$ cat src/rtl/alarm_sequencer.sv
// Alarm sequencer: detects the alarm minute and runs the ring / snooze / stop cycle.
// Latency 1 clk from input edge or tick to AA/state; no backpressure, inputs are levels and pulses.
module alarm_sequencer #(
    parameter int SNOOZE_SEC       = 300,
    parameter int RING_TIMEOUT_SEC = 60,
    parameter int MAX_SNOOZES      = 3
) (
    input  logic       clk_i,
    input  logic       rst_ni,
    input  logic       tick_1hz_i,
    input  logic [4:0] cur_hr_i,
    input  logic [5:0] cur_min_i,
    input  logic [4:0] alm_hr_i,
    input  logic [5:0] alm_min_i,
    input  logic       alarm_on_i,
    input  logic       mute_i,
    input  logic       snooze_i,
    input  logic       stop_i,
    output logic       aa_o,
    output logic       beep_o,
    output logic       snoozing_o,
    output logic [1:0] snz_left_o,
    output logic       missed_o,
    output logic [1:0] state_o
);

    typedef enum logic [1:0] {
        IDLE   = 2'd0,
        RING   = 2'd1,
        SNOOZE = 2'd2,
        DONE   = 2'd3
    } state_t;

    localparam logic [9:0] SNZ_LOAD = 10'(SNOOZE_SEC);
    localparam logic [9:0] RING_LIM = 10'(RING_TIMEOUT_SEC);
    localparam logic [1:0] SNZ_MAX  = 2'(MAX_SNOOZES);

    state_t     state_q, state_d;
    logic [9:0] ring_cnt_q, ring_cnt_d;
    logic [9:0] snz_tmr_q, snz_tmr_d;
    logic [1:0] snz_cnt_q, snz_cnt_d;
    logic       beep_q, beep_d;
    logic       missed_q, missed_d;
    logic       match_q, snooze_q, stop_q;

    logic match, match_rise, snz_p, stp_p;

    assign match      = alarm_on_i && (cur_hr_i == alm_hr_i) && (cur_min_i == alm_min_i);
    assign match_rise = match && !match_q;
    assign snz_p      = snooze_i && !snooze_q;
    assign stp_p      = stop_i && !stop_q;

    always_comb begin
        state_d    = state_q;
        ring_cnt_d = ring_cnt_q;
        snz_tmr_d  = snz_tmr_q;
        snz_cnt_d  = snz_cnt_q;
        beep_d     = beep_q;
        missed_d   = missed_q;
        if (!alarm_on_i) begin
            state_d    = IDLE;
            ring_cnt_d = '0;
            snz_tmr_d  = '0;
            snz_cnt_d  = '0;
            beep_d     = 1'b0;
            missed_d   = 1'b0;
        end else begin
            case (state_q)
                IDLE: begin
                    // Edge-only trigger: a muted edge is consumed for the whole minute.
                    if (match_rise && !mute_i) begin
                        state_d    = RING;
                        ring_cnt_d = '0;
                        beep_d     = 1'b1;
                        missed_d   = 1'b0;
                    end
                end
                RING: begin
                    if (stp_p) begin
                        state_d = DONE;
                    end else if (snz_p && (snz_cnt_q < SNZ_MAX)) begin
                        state_d   = SNOOZE;
                        snz_cnt_d = snz_cnt_q + 2'd1;
                        snz_tmr_d = SNZ_LOAD;
                    end else if (tick_1hz_i) begin
                        beep_d     = !beep_q;
                        ring_cnt_d = ring_cnt_q + 10'd1;
                        if (ring_cnt_q + 10'd1 == RING_LIM) begin
                            state_d  = DONE;
                            missed_d = 1'b1;
                        end
                    end
                end
                SNOOZE: begin
                    if (stp_p) begin
                        state_d = DONE;
                    end else if (tick_1hz_i) begin
                        snz_tmr_d = snz_tmr_q - 10'd1;
                        if (snz_tmr_q == 10'd1) begin
                            state_d    = RING;
                            ring_cnt_d = '0;
                            beep_d     = 1'b1;
                        end
                    end
                end
                default: begin
                    // Hold until the alarm minute passes so the same minute cannot retrigger.
                    if (!match) begin
                        state_d   = IDLE;
                        snz_cnt_d = '0;
                    end
                end
            endcase
        end
    end

    always_ff @(posedge clk_i or negedge rst_ni) begin
        if (!rst_ni) begin
            state_q    <= IDLE;
            ring_cnt_q <= '0;
            snz_tmr_q  <= '0;
            snz_cnt_q  <= '0;
            beep_q     <= 1'b0;
            missed_q   <= 1'b0;
            match_q    <= 1'b0;
            snooze_q   <= 1'b0;
            stop_q     <= 1'b0;
        end else begin
            state_q    <= state_d;
            ring_cnt_q <= ring_cnt_d;
            snz_tmr_q  <= snz_tmr_d;
            snz_cnt_q  <= snz_cnt_d;
            beep_q     <= beep_d;
            missed_q   <= missed_d;
            match_q    <= match;
            snooze_q   <= snooze_i;
            stop_q     <= stop_i;
        end
    end

    assign aa_o       = (state_q == RING);
    assign beep_o     = aa_o && beep_q;
    assign snoozing_o = (state_q == SNOOZE);
    assign snz_left_o = SNZ_MAX - snz_cnt_q;
    assign missed_o   = missed_q;
    assign state_o    = state_q;

endmodule
$ cat config.mk
export PLATFORM = asap7
export DESIGN_NAME = alarm_sequencer
export DESIGN_NICKNAME = d
export VERILOG_FILES = /design/src/rtl/alarm_sequencer.sv
export SDC_FILE = /design/constraint.sdc
export NUM_CORES = 1
export LEC_CHECK = 0
export BUFFER_PORTS_ARGS = -buffer_cell BUFx2_ASAP7_75t_R
export CORE_ASPECT_RATIO = 1.5
export CORE_MARGIN = 0.5
export CORE_UTILIZATION = 35
export CORNER = BC
export DETAILED_ROUTE_END_ITERATION = 10
export PLACE_DENSITY = 0.55
export SETUP_SLACK_MARGIN = 2.0
export SLEW_MARGIN = 20
export SYNTH_ARGS = -nofsm -noshare
export SYNTH_HDL_FRONTEND = slang
export SYNTH_SLANG_ARGS = --single-unit
$ cat constraint.sdc
# times in ps, capacitances in fF
create_clock -name clk_i -period 620 [get_ports clk_i]
set_input_delay 93 -clock clk_i [delete_from_list [all_inputs] [get_ports clk_i]]
set_output_delay 93 -clock clk_i [all_outputs]
set_load 3 [all_outputs]
==> flow_summary.yaml, run 1 <==
run_status:
  outcome: "complete, no violations"
sta:
  hold_viol_final: 0
  finClkSkew_ps: 2.43
  period_share_pct: 51.3
  slew_viol_final: 0
  rsz0062_at_grt: "false"
  setup_viol: 0
  period_needed_ps: 318
  max_freq_ghz: 3.15
  hold_ws_ps: 48.3
  tightest_slew_ps: 100
  relSlewSlack_pct: 68.7
  tns_ps: 0
cells_and_area:
  nNetsFinal: 325
  fillers: 485
  n_antenna_cell: 0
  drive_gt1_share_pct: 34.0
  area_growth_pct: 18.2
power:
  ir_worst_vdd_mv: 1.86
  leakage_nw: 18.3
  p_per_area_mw_per_mm2: 8200
setup_path:
  reg2reg_to: "ring_cnt_q[8]"
  worstPathRequired_ps: 527
  cp.arrival_ps: 225
  r2r_cells: 6
  end_kind: "output port"
  endpoint: "snoozing_o"
  r2r-start: "state_o[0]"
  startpoint: "state_o[1]"
  crit_type: "register to output port"
  startpoint_type: "register"
  crit_fanout: 11
  rrSetupSlack_ps: 346
place:
  port-buffer-count: 36
  hpwlAfterDp_um: 483
  place_congestion: 0.532
clocking:
  cts_root_buf: "BUFx4"
  cts_hold_buf: 0
  clk_latency_ps: 41
  clk_pin_slew_ps: 15
  postCtsSetupBuffers: 0
  cts_sinks: 29
  cts_tree: "built"
  cts_resized: 0
  clk_path_buf_depth: 2
  cts_buffers: 5
  htree_levels: 2
yosys:
  seq_area_frac_synth_pct: 33.9
  ys_ff_latch: 29
  synth_cells: 239
  ys_top_cells_by_area: "DFFASRHQNx1, OA21x2, AO221x1, INVx1, AND3x1"
  netlist_area_um2: 32.4
  yosys_most_used_dff: "DFFASRHQNx1"
  yosys.area.top_type_share_pct: 33.9
  yosysUniqueCellTypes: 39
  synth.most_common_cell: "INVx1"
  ys_top_cells_by_count: "INVx1, DFFASRHQNx1, OA21x2"
  async_flop_share_pct: 100
  synth_warnings: 1
  avgSynthCellArea_um2: 0.135
  yosys.area.top_type: "DFFASRHQNx1"
flow_run:
  cap_violations: 0
floorplan:
  rows: 43
  die_h_um: 12.8
  start_util_pct: 35.9
  dieArea_um2: 113
  io_pins: 37
  core_area_um2: 90.3
  dieWidth_um: 8.85
detailed_routing:
  drt_wl_total_um: 649
  route.detailed.drc: 0
  wl_per_cell_um: 1.69
  num_vias: 2472
  firstDrtPassIters: 4
  drt_iter0_drc: 53
  ant_nets: 0
  avgViaCountPerCell: 6.45
grt:
  grt_start_max_net_pins: 30
  overflow: 0
  grt_first_pass_wirelength_um: 1100
  grt_pass1_vias: 2387
  grt_use_total_pct: 7.58
hold_path:
  holdCritPathClass: "register to register"
==> flip-flops by register name (all words and copies together) (netlist names) <==
name and cells:
beep_q 1, snz_tmr_q 10, snz_cnt_q 2, state_o 2
match_q 1, ring_cnt_q 10, missed_o 1, snooze_q 1
stop_q 1
==> stage by stage <==
stage | instance area (um^2) | util, % | power (mW) | std cells | worst slack (ps)
5_1_grt | 38.3 | 42.4 | 0.327 | 383 | 293
3_3_place_gp | 37.2 | 41.2 | 0.245 | 375 | 306
6_report | 38.3 | 42.4 | 0.314 | 383 | 302
2_1_floorplan | 33.6 | - | 0.232 | 267 | 368
4_1_cts | 38.3 | 42.4 | 0.315 | 383 | 303
3_5_place_dp | 37.2 | 41.2 | 0.245 | 375 | 303
==> worst min-delay path by stage <==
stage | start | to | cells after the start
finish | beep_q | beep_q | 2
global placement | beep_q | beep_q | 2
floorplan | beep_q | beep_q | 2
CTS | beep_q | beep_q | 2
global route | beep_q | beep_q | 2
detailed placement | beep_q | beep_q | 2
==> power breakdown <==
part           switching, mW  leakage (nW)  internal [mW]
combinational         0.0769          14.3         0.0737
clock                 0.0261         0.913         0.0444
sequential            0.0211          3.10         0.0715
total                  0.124          18.3          0.190
==> cell usage in the layout (no fill, tap or decap), types with 3 or more instances in the layout <==
cell	instances
AO21x1	8
XNOR2x2	8
AND5x1	4
NAND2x1	6
INVx1	33
DFFASRHQNx1	29
AOI21x1	5
AND3x1	15
OR4x1	3
TIEHIx1	29
NOR2x1	10
AO32x1	10
AO221x1	10
OR2x2	3
OR3x1	7
OA21x2	17
OAI21x1	8
OA211x2	5
AND2x2	13
XNOR2x1	4
BUFx2	36
BUFx4	5
AND4x1	9
==> metal layers <==
metal | part of all wire [%] | vias to the layer above | routed length (um) | global-route usage (%)
M7 | 0 | - | 0 | 0
M6 | 0 | 0 | 0 | 0
M5 | 3.1 | 0 | 20 | 2.04
M1 | - | 939 | - | -
M3 | 57 | 121 | 367 | 16.8
M4 | 5.1 | 40 | 33 | 1.88
M2 | 35 | 1372 | 228 | 15.8
==> layout make-up <==
type                    instances  area (um^2)  share of cell area [%]
well taps                      86         2.51                    6.55
clock buffers                   8         1.09                    2.86
repair buffers                 36         2.62                    6.85
inverters                      34         1.53                    4.00
tie cells                      29         1.27                    3.31
flip-flops and latches         29         11.0                    28.7
multi-input cells             161         18.3                    47.7
==> critical path, cell delays in order (launching register included) <==
cell and delay (ps):
DFFASRHQNx1 62, INVx1 39, NAND2x1 34, INVx1 23, BUFx2 23
==> cells by family (layout without fill, tap and decap cells) <==
kind of cell | Yosys count | after routing | synth area share, %
and+or+nand+nor | 77 | 77 | 23.3
DFF | 29 | 29 | 33.9
xor gates and xnor gates | 12 | 12 | 6.12
AOI/OAI and AO/OA | 72 | 72 | 27.0
other | 1 | 29 | 0.135
buffers and inverters | 48 | 78 | 9.50
Note: power is estimated with default switching activity, not from simulation.
==> run 2: changes to the inputs <==
==> constraint.sdc (replaced) <==
# times in ps, capacitances in fF
create_clock -name clk_i -period 330 [get_ports clk_i]
set_input_delay 49.5 -clock clk_i [delete_from_list [all_inputs] [get_ports clk_i]]
set_output_delay 49.5 -clock clk_i [all_outputs]
set_load 3 [all_outputs]
==> flow_summary.yaml, run 2 (synthesis results as in run 1) <==
cells_and_area:
  layout_common_cells: "BUFx2, INVx1, DFFASRHQNx1, TIEHIx1, OA21x2"
  nNetsFinal: 326
  final_common_cell: "BUFx2"
  fillers: 512
  multi_input_area_um2: 18.3
  area_growth_pct: 17.5
  top_regs: "ring_cnt_q x10, snz_tmr_q x10"
  drive_gt1_share_pct: 34.0
  n_antenna_cell: 0
  ff_latch_area_um2: 11.0
grt:
  grt_use_total_pct: 7.11
  grt_pass1_vias: 2401
  grt_start_max_net_pins: 30
  grt_first_pass_wirelength_um: 1040
  overflow: 0
clocking:
  cts_tree: "built"
  clk_path_buf_depth: 2
  cts_root_buf: "BUFx4"
  cts_buffers: 5
  clk_pin_slew_ps: 14
  cts_sinks: 29
  postCtsSetupBuffers: 0
  cts_hold_buf: 0
  htree_levels: 2
  cts_resized: 0
  clk_latency_ps: 40
setup_path:
  cp.arrival_ps: 219
  cp.buffers_inverters: 3
  crit_type: "register to output port"
  startpoint_type: "register"
  cpMostUsedCell: "INVx1"
  worst_path_max_delay_cell: "DFFASRHQNx1"
  rrSetupSlack_ps: 79
  crit_fanout: 11
  crit_chain: "INVx1, NAND2x1, INVx1, BUFx2"
  startpoint: "state_o[1]"
  r2r-start: "state_o[1]"
  worstPathRequired_ps: 281
  r2r_cells: 6
  cp_slowest_stage_delay_ps: 61
  reg2reg_to: "snz_tmr_q[7]"
  path_delay_family: "buffers and inverters"
  end_kind: "output port"
flow_run:
  cap_violations: 0
sta:
  setup_viol: 0
  relSlewSlack_pct: 69.6
  hold_viol_final: 0
  period_share_pct: 81.3
  slew_viol_final: 0
  hold_ws_ps: 9.52
  period_needed_ps: 268
  tns_ps: 0
  rsz0062_at_grt: "false"
  finClkSkew_ps: 2.58
  max_freq_ghz: 3.73
  tightest_slew_ps: 97.4
floorplan:
  io_pins: 37
  dieWidth_um: 8.85
  start_util_pct: 35.9
  dieArea_um2: 113
  core_area_um2: 90.3
  die_h_um: 12.8
  rows: 43
hold_path:
  hold_depth: 1
  min_from: "snooze_i"
  holdPathEnd: "snooze_q"
  holdCritPathClass: "primary input to register"
power:
  power.switching_uw: 227
  p_per_area_mw_per_mm2: 14600
  p_sw_share_pct: 41.0
  sequentialPowerShare_pct: 31.3
  pwr-share-comb_pct: 51.3
  ir_worst_vdd_mv: 3.36
  internal_power_uw: 327
  leakage_nw: 18.1
  clkPwrFrac_pct: 17.4
detailed_routing:
  wl_per_cell_um: 1.64
  drt_iter0_drc: 60
  firstDrtPassIters: 4
  ant_nets: 0
  num_vias: 2421
  avgViaCountPerCell: 6.32
  route.detailed.drc: 0
  drt_wl_total_um: 628
place:
  port-buffer-count: 36
  place_congestion: 0.525
  hpwlAfterDp_um: 489
run_status:
  outcome: "complete, no violations"
-- run 2: cell types whose count changed in the layout (fill, tap and decap cells not counted) --
| cell | change |
|---|---|
| BUFx12 | -1 |
| BUFx2 | +1 |
| BUFx3 | +1 |
| BUFx8 | -1 |
-- run 2: stage by stage --
step                instances  worst slack, ps  power [mW]  utilization, %  instance area [um^2]
floorplan                 267              102       0.436               -                  33.6
global placement          376             60.0       0.462            41.3                  37.3
detailed placement        376             56.6       0.462            41.3                  37.3
CTS                       383             61.2       0.559            42.1                  38.0
global route              383             53.5       0.578            42.1                  38.0
finish                    383             61.9       0.555            42.1                  38.0
-- run 2: worst max path at each step --
stage,end,slack (ps),depth (start not counted)
CTS,snoozing_o,61,4
global route,snoozing_o,53,4
floorplan,snz_tmr_q[7],102,6
finish,snoozing_o,62,4
global placement,snz_tmr_q[7],60,7
detailed placement,snz_tmr_q[7],57,7
-- run 2: cell type report --
type	count	area share [%]
tie	29	3.33
sequential	29	28.9
clock buffer	7	1.99
multi-input combinational	161	48.0
timing repair buffer	37	7.13
tap	86	6.59
inverter	34	4.02
-- run 2: per-layer routing --
layer | routed length (um) | vias up | part of all wire (%) | GRT usage [%]
M3 | 354 | 91 | 56 | 16.3
M7 | 0 | - | 0 | 0
M2 | 225 | 1354 | 36 | 14.5
M1 | - | 939 | - | -
M6 | 0 | 0 | 0 | 0
M5 | 21 | 0 | 3.3 | 1.86
M4 | 27 | 37 | 4.3 | 1.43
-- run 2: power by group through the flow --
stage	sequential (mW)	combinational (mW)	clock [mW]
5_1_grt	0.176	0.299	0.103
3_5_place_dp	0.176	0.285	0
3_3_place_gp	0.177	0.285	0
4_1_cts	0.174	0.286	0.0992
6_report	0.174	0.284	0.0968
2_1_floorplan	0.164	0.272	0
-- run 2: worst register-to-register path: stages (launching register included) --
cell and delay [ps]:
DFFASRHQNx1 61, INVx1 44, AO31x2 27, OA21x2 32, AND5x1 39, XNOR2x2 24, AND2x4 13
==> run 3: changes to the inputs <==
--- a/config.mk
+++ b/config.mk
@@ -5,13 +5,14 @@
 export SDC_FILE = /design/constraint.sdc
 export NUM_CORES = 1
 export LEC_CHECK = 0
+export ABC_AREA = 1
 export BUFFER_PORTS_ARGS = -buffer_cell BUFx2_ASAP7_75t_R
 export CORE_ASPECT_RATIO = 1.5
 export CORE_MARGIN = 0.5
 export CORE_UTILIZATION = 35
 export CORNER = BC
 export DETAILED_ROUTE_END_ITERATION = 10
-export PLACE_DENSITY = 0.55
+export PLACE_DENSITY = 0.56
 export SETUP_SLACK_MARGIN = 2.0
 export SLEW_MARGIN = 20
 export SYNTH_ARGS = -nofsm -noshare
==> constraint.sdc (replaced) <==
# times in ps, capacitances in fF
create_clock -name clk_i -period 220 [get_ports clk_i]
set_input_delay 33 -clock clk_i [delete_from_list [all_inputs] [get_ports clk_i]]
set_output_delay 33 -clock clk_i [all_outputs]
set_load 3 [all_outputs]
==> flow_summary.yaml, run 3 <==
yosys:
  ys_top_cells_by_area: "DFFASRHQNx1, NOR2x1, NAND2x1, OAI21x1, XOR2x2"
  synth_cells: 307
  synth_compound_area_share_pct: 20.1
  synth-adder-area-share_pct: 0
  ys_ff_latch: 29
  yosys_most_used_dff: "DFFASRHQNx1"
  synth_comb_area_leader: "simple AND/OR/NAND/NOR gates"
  yosys.area.top_type: "DFFASRHQNx1"
  synth.most_common_cell: "INVx1"
  yosys.area.top_type_share_pct: 28.3
  netlist_area_um2: 38.8
  seq_area_frac_synth_pct: 28.3
  avgSynthCellArea_um2: 0.126
  ys_top_cells_by_count: "INVx1, NOR2x1, NAND2x1"
  yosysUniqueCellTypes: 30
  synth_warnings: 1
  synthSimpleGateAreaFrac_pct: 35.9
  async_flop_share_pct: 100
  synth_xor_area_share_pct: 6.20
flow_run:
  cap_violations: 0
sta:
  rsz0062_at_grt: "true"
  slew_viol_final: 0
  tns_ps: 0
  finClkSkew_ps: 2.64
  relSlewSlack_pct: 68.0
  setup_viol: 0
  tightest_slew_ps: 102
  hold_viol_final: 0
  fin_ws_ps: 6.68
  period_needed_ps: 213
  hold_ws_ps: 3.85
  max_freq_ghz: 4.69
  period_share_pct: 97.0
cells_and_area:
  layout_common_cells: "INVx1, NOR2x1, BUFx2, NAND2x1"
  final_area_um2: 48.0
  fin_util_pct: 44.3
  fillers: 609
  final_common_cell: "INVx1"
  multi_input_area_um2: 24.1
  ff_latch_area_um2: 11.0
  n_antenna_cell: 0
  drive_gt1_share_pct: 34.5
  area_growth_pct: 23.8
  fin_cells: 494
  top_regs: "ring_cnt_q x10, snz_tmr_q x10"
  nNetsFinal: 428
power:
  p_per_area_mw_per_mm2: 24800
  total_power_mw: 1.19
  ir_worst_vdd_mv: 5.13
  leakage_nw: 26.4
floorplan:
  rows: 47
  dieWidth_um: 9.59
  start_util_pct: 35.8
  core_area_um2: 108
  die_h_um: 13.9
  dieArea_um2: 133
  io_pins: 37
place:
  hpwlAfterDp_um: 592
  dp_slack_ps: 1.60
  place_congestion: 0.519
  placed_area_um2: 46.3
  dp_cells: 479
  port-buffer-count: 36
clocking:
  clk_latency_ps: 41
  cts_root_buf: "BUFx4"
  cts_tree: "built"
  cts_sinks: 29
  clk_pin_slew_ps: 16
  cts_buffers: 5
  clk_path_buf_depth: 2
  htree_levels: 2
detailed_routing:
  firstDrtPassIters: 3
  wl_per_cell_um: 1.42
  drt_wl_total_um: 702
  num_vias: 2691
  ant_nets: 0
  route.detailed.drc: 0
  drt_iter0_drc: 28
  avgViaCountPerCell: 5.45
grt:
  grt_use_total_pct: 7.00
  grt_start_max_net_pins: 30
  overflow: 0
  grt_first_pass_wirelength_um: 1180
  grt_pass1_vias: 2699
setup_path:
  cp.arrival_ps: 240
  startpoint_type: "register"
  crit_fanout: 6
  rrSetupSlack_ps: 7
  crit_type: "register to register"
  end_kind: "register"
  worstPathRequired_ps: 247
hold_path:
  holdCritPathClass: "primary input to register"
run_status:
  outcome: "complete, no violations"
==> run 3: what timing repair did <==
| action | 4_1_cts | 5_1_grt |
|---|---|---|
| setup buffers | 3 | 2 |
| hold buffers | 2 | 0 |
| endpoints found under the setup margin | 9 | 15 |
| resized for setup | 0 | 2 |
| hold endpoints to repair | 2 | 0 |
| pin swaps | 0 | 2 |
==> run 3: worst paths after layout <==
check,startpoint,depth (start not counted),end
min in group asynchronous,rst_ni,1,snz_tmr_q[6]
max,state_o[1],11,ring_cnt_q[3]
min reg2reg,beep_q,1,beep_q
max reg2reg,state_o[1],11,ring_cnt_q[3]
max in group asynchronous,rst_ni,1,snz_cnt_q[0]
min,stop_i,2,stop_q
==> run 3: cell families after synthesis <==
kind of cell	Yosys count
other	1
AND/OR/NAND/NOR	135
XOR/XNOR	15
buffers and inverters	60
AO/OA/AOI/OAI	67
flip-flops	29
==> run 3: cell type report <==
class	instances	area share, %
multi-input combinational	217	50.3
sequential	29	22.9
timing repair buffer	67	11.2
tap	94	5.71
inverter	50	4.98
tie	29	2.64
clock buffer	8	2.28
==> run 3: layer usage <==
| layer | up-vias | track usage, % | routed length, um |
|---|---|---|---|
| M3 | 72 | 16.1 | 413 |
| M5 | 0 | 2.17 | 17 |
| M2 | 1468 | 13.7 | 241 |
| M6 | 0 | 0 | 0 |
| M7 | - | 0 | 0 |
| M1 | 1134 | - | - |
| M4 | 17 | 1.55 | 30 |
==> run 3: where the power goes <==
| part | internal [mW] | leakage, nW | switching [mW] |
|---|---|---|---|
| clock network | 0.125 | 0.913 | 0.0720 |
| registers | 0.213 | 3.06 | 0.0528 |
| logic | 0.305 | 22.4 | 0.424 |
==> run 3: critical path: stages, from the launching register on <==
cell and delay [ps]:
DFFASRHQNx1 44, BUFx3 18, INVx6 6, NAND2x2 11, NOR2x2 17, NAND2x1 16
AND3x1 23, NAND3x1 11, NOR2x2 12, BUFx3 23, NAND2x2 8, OAI21x1 6
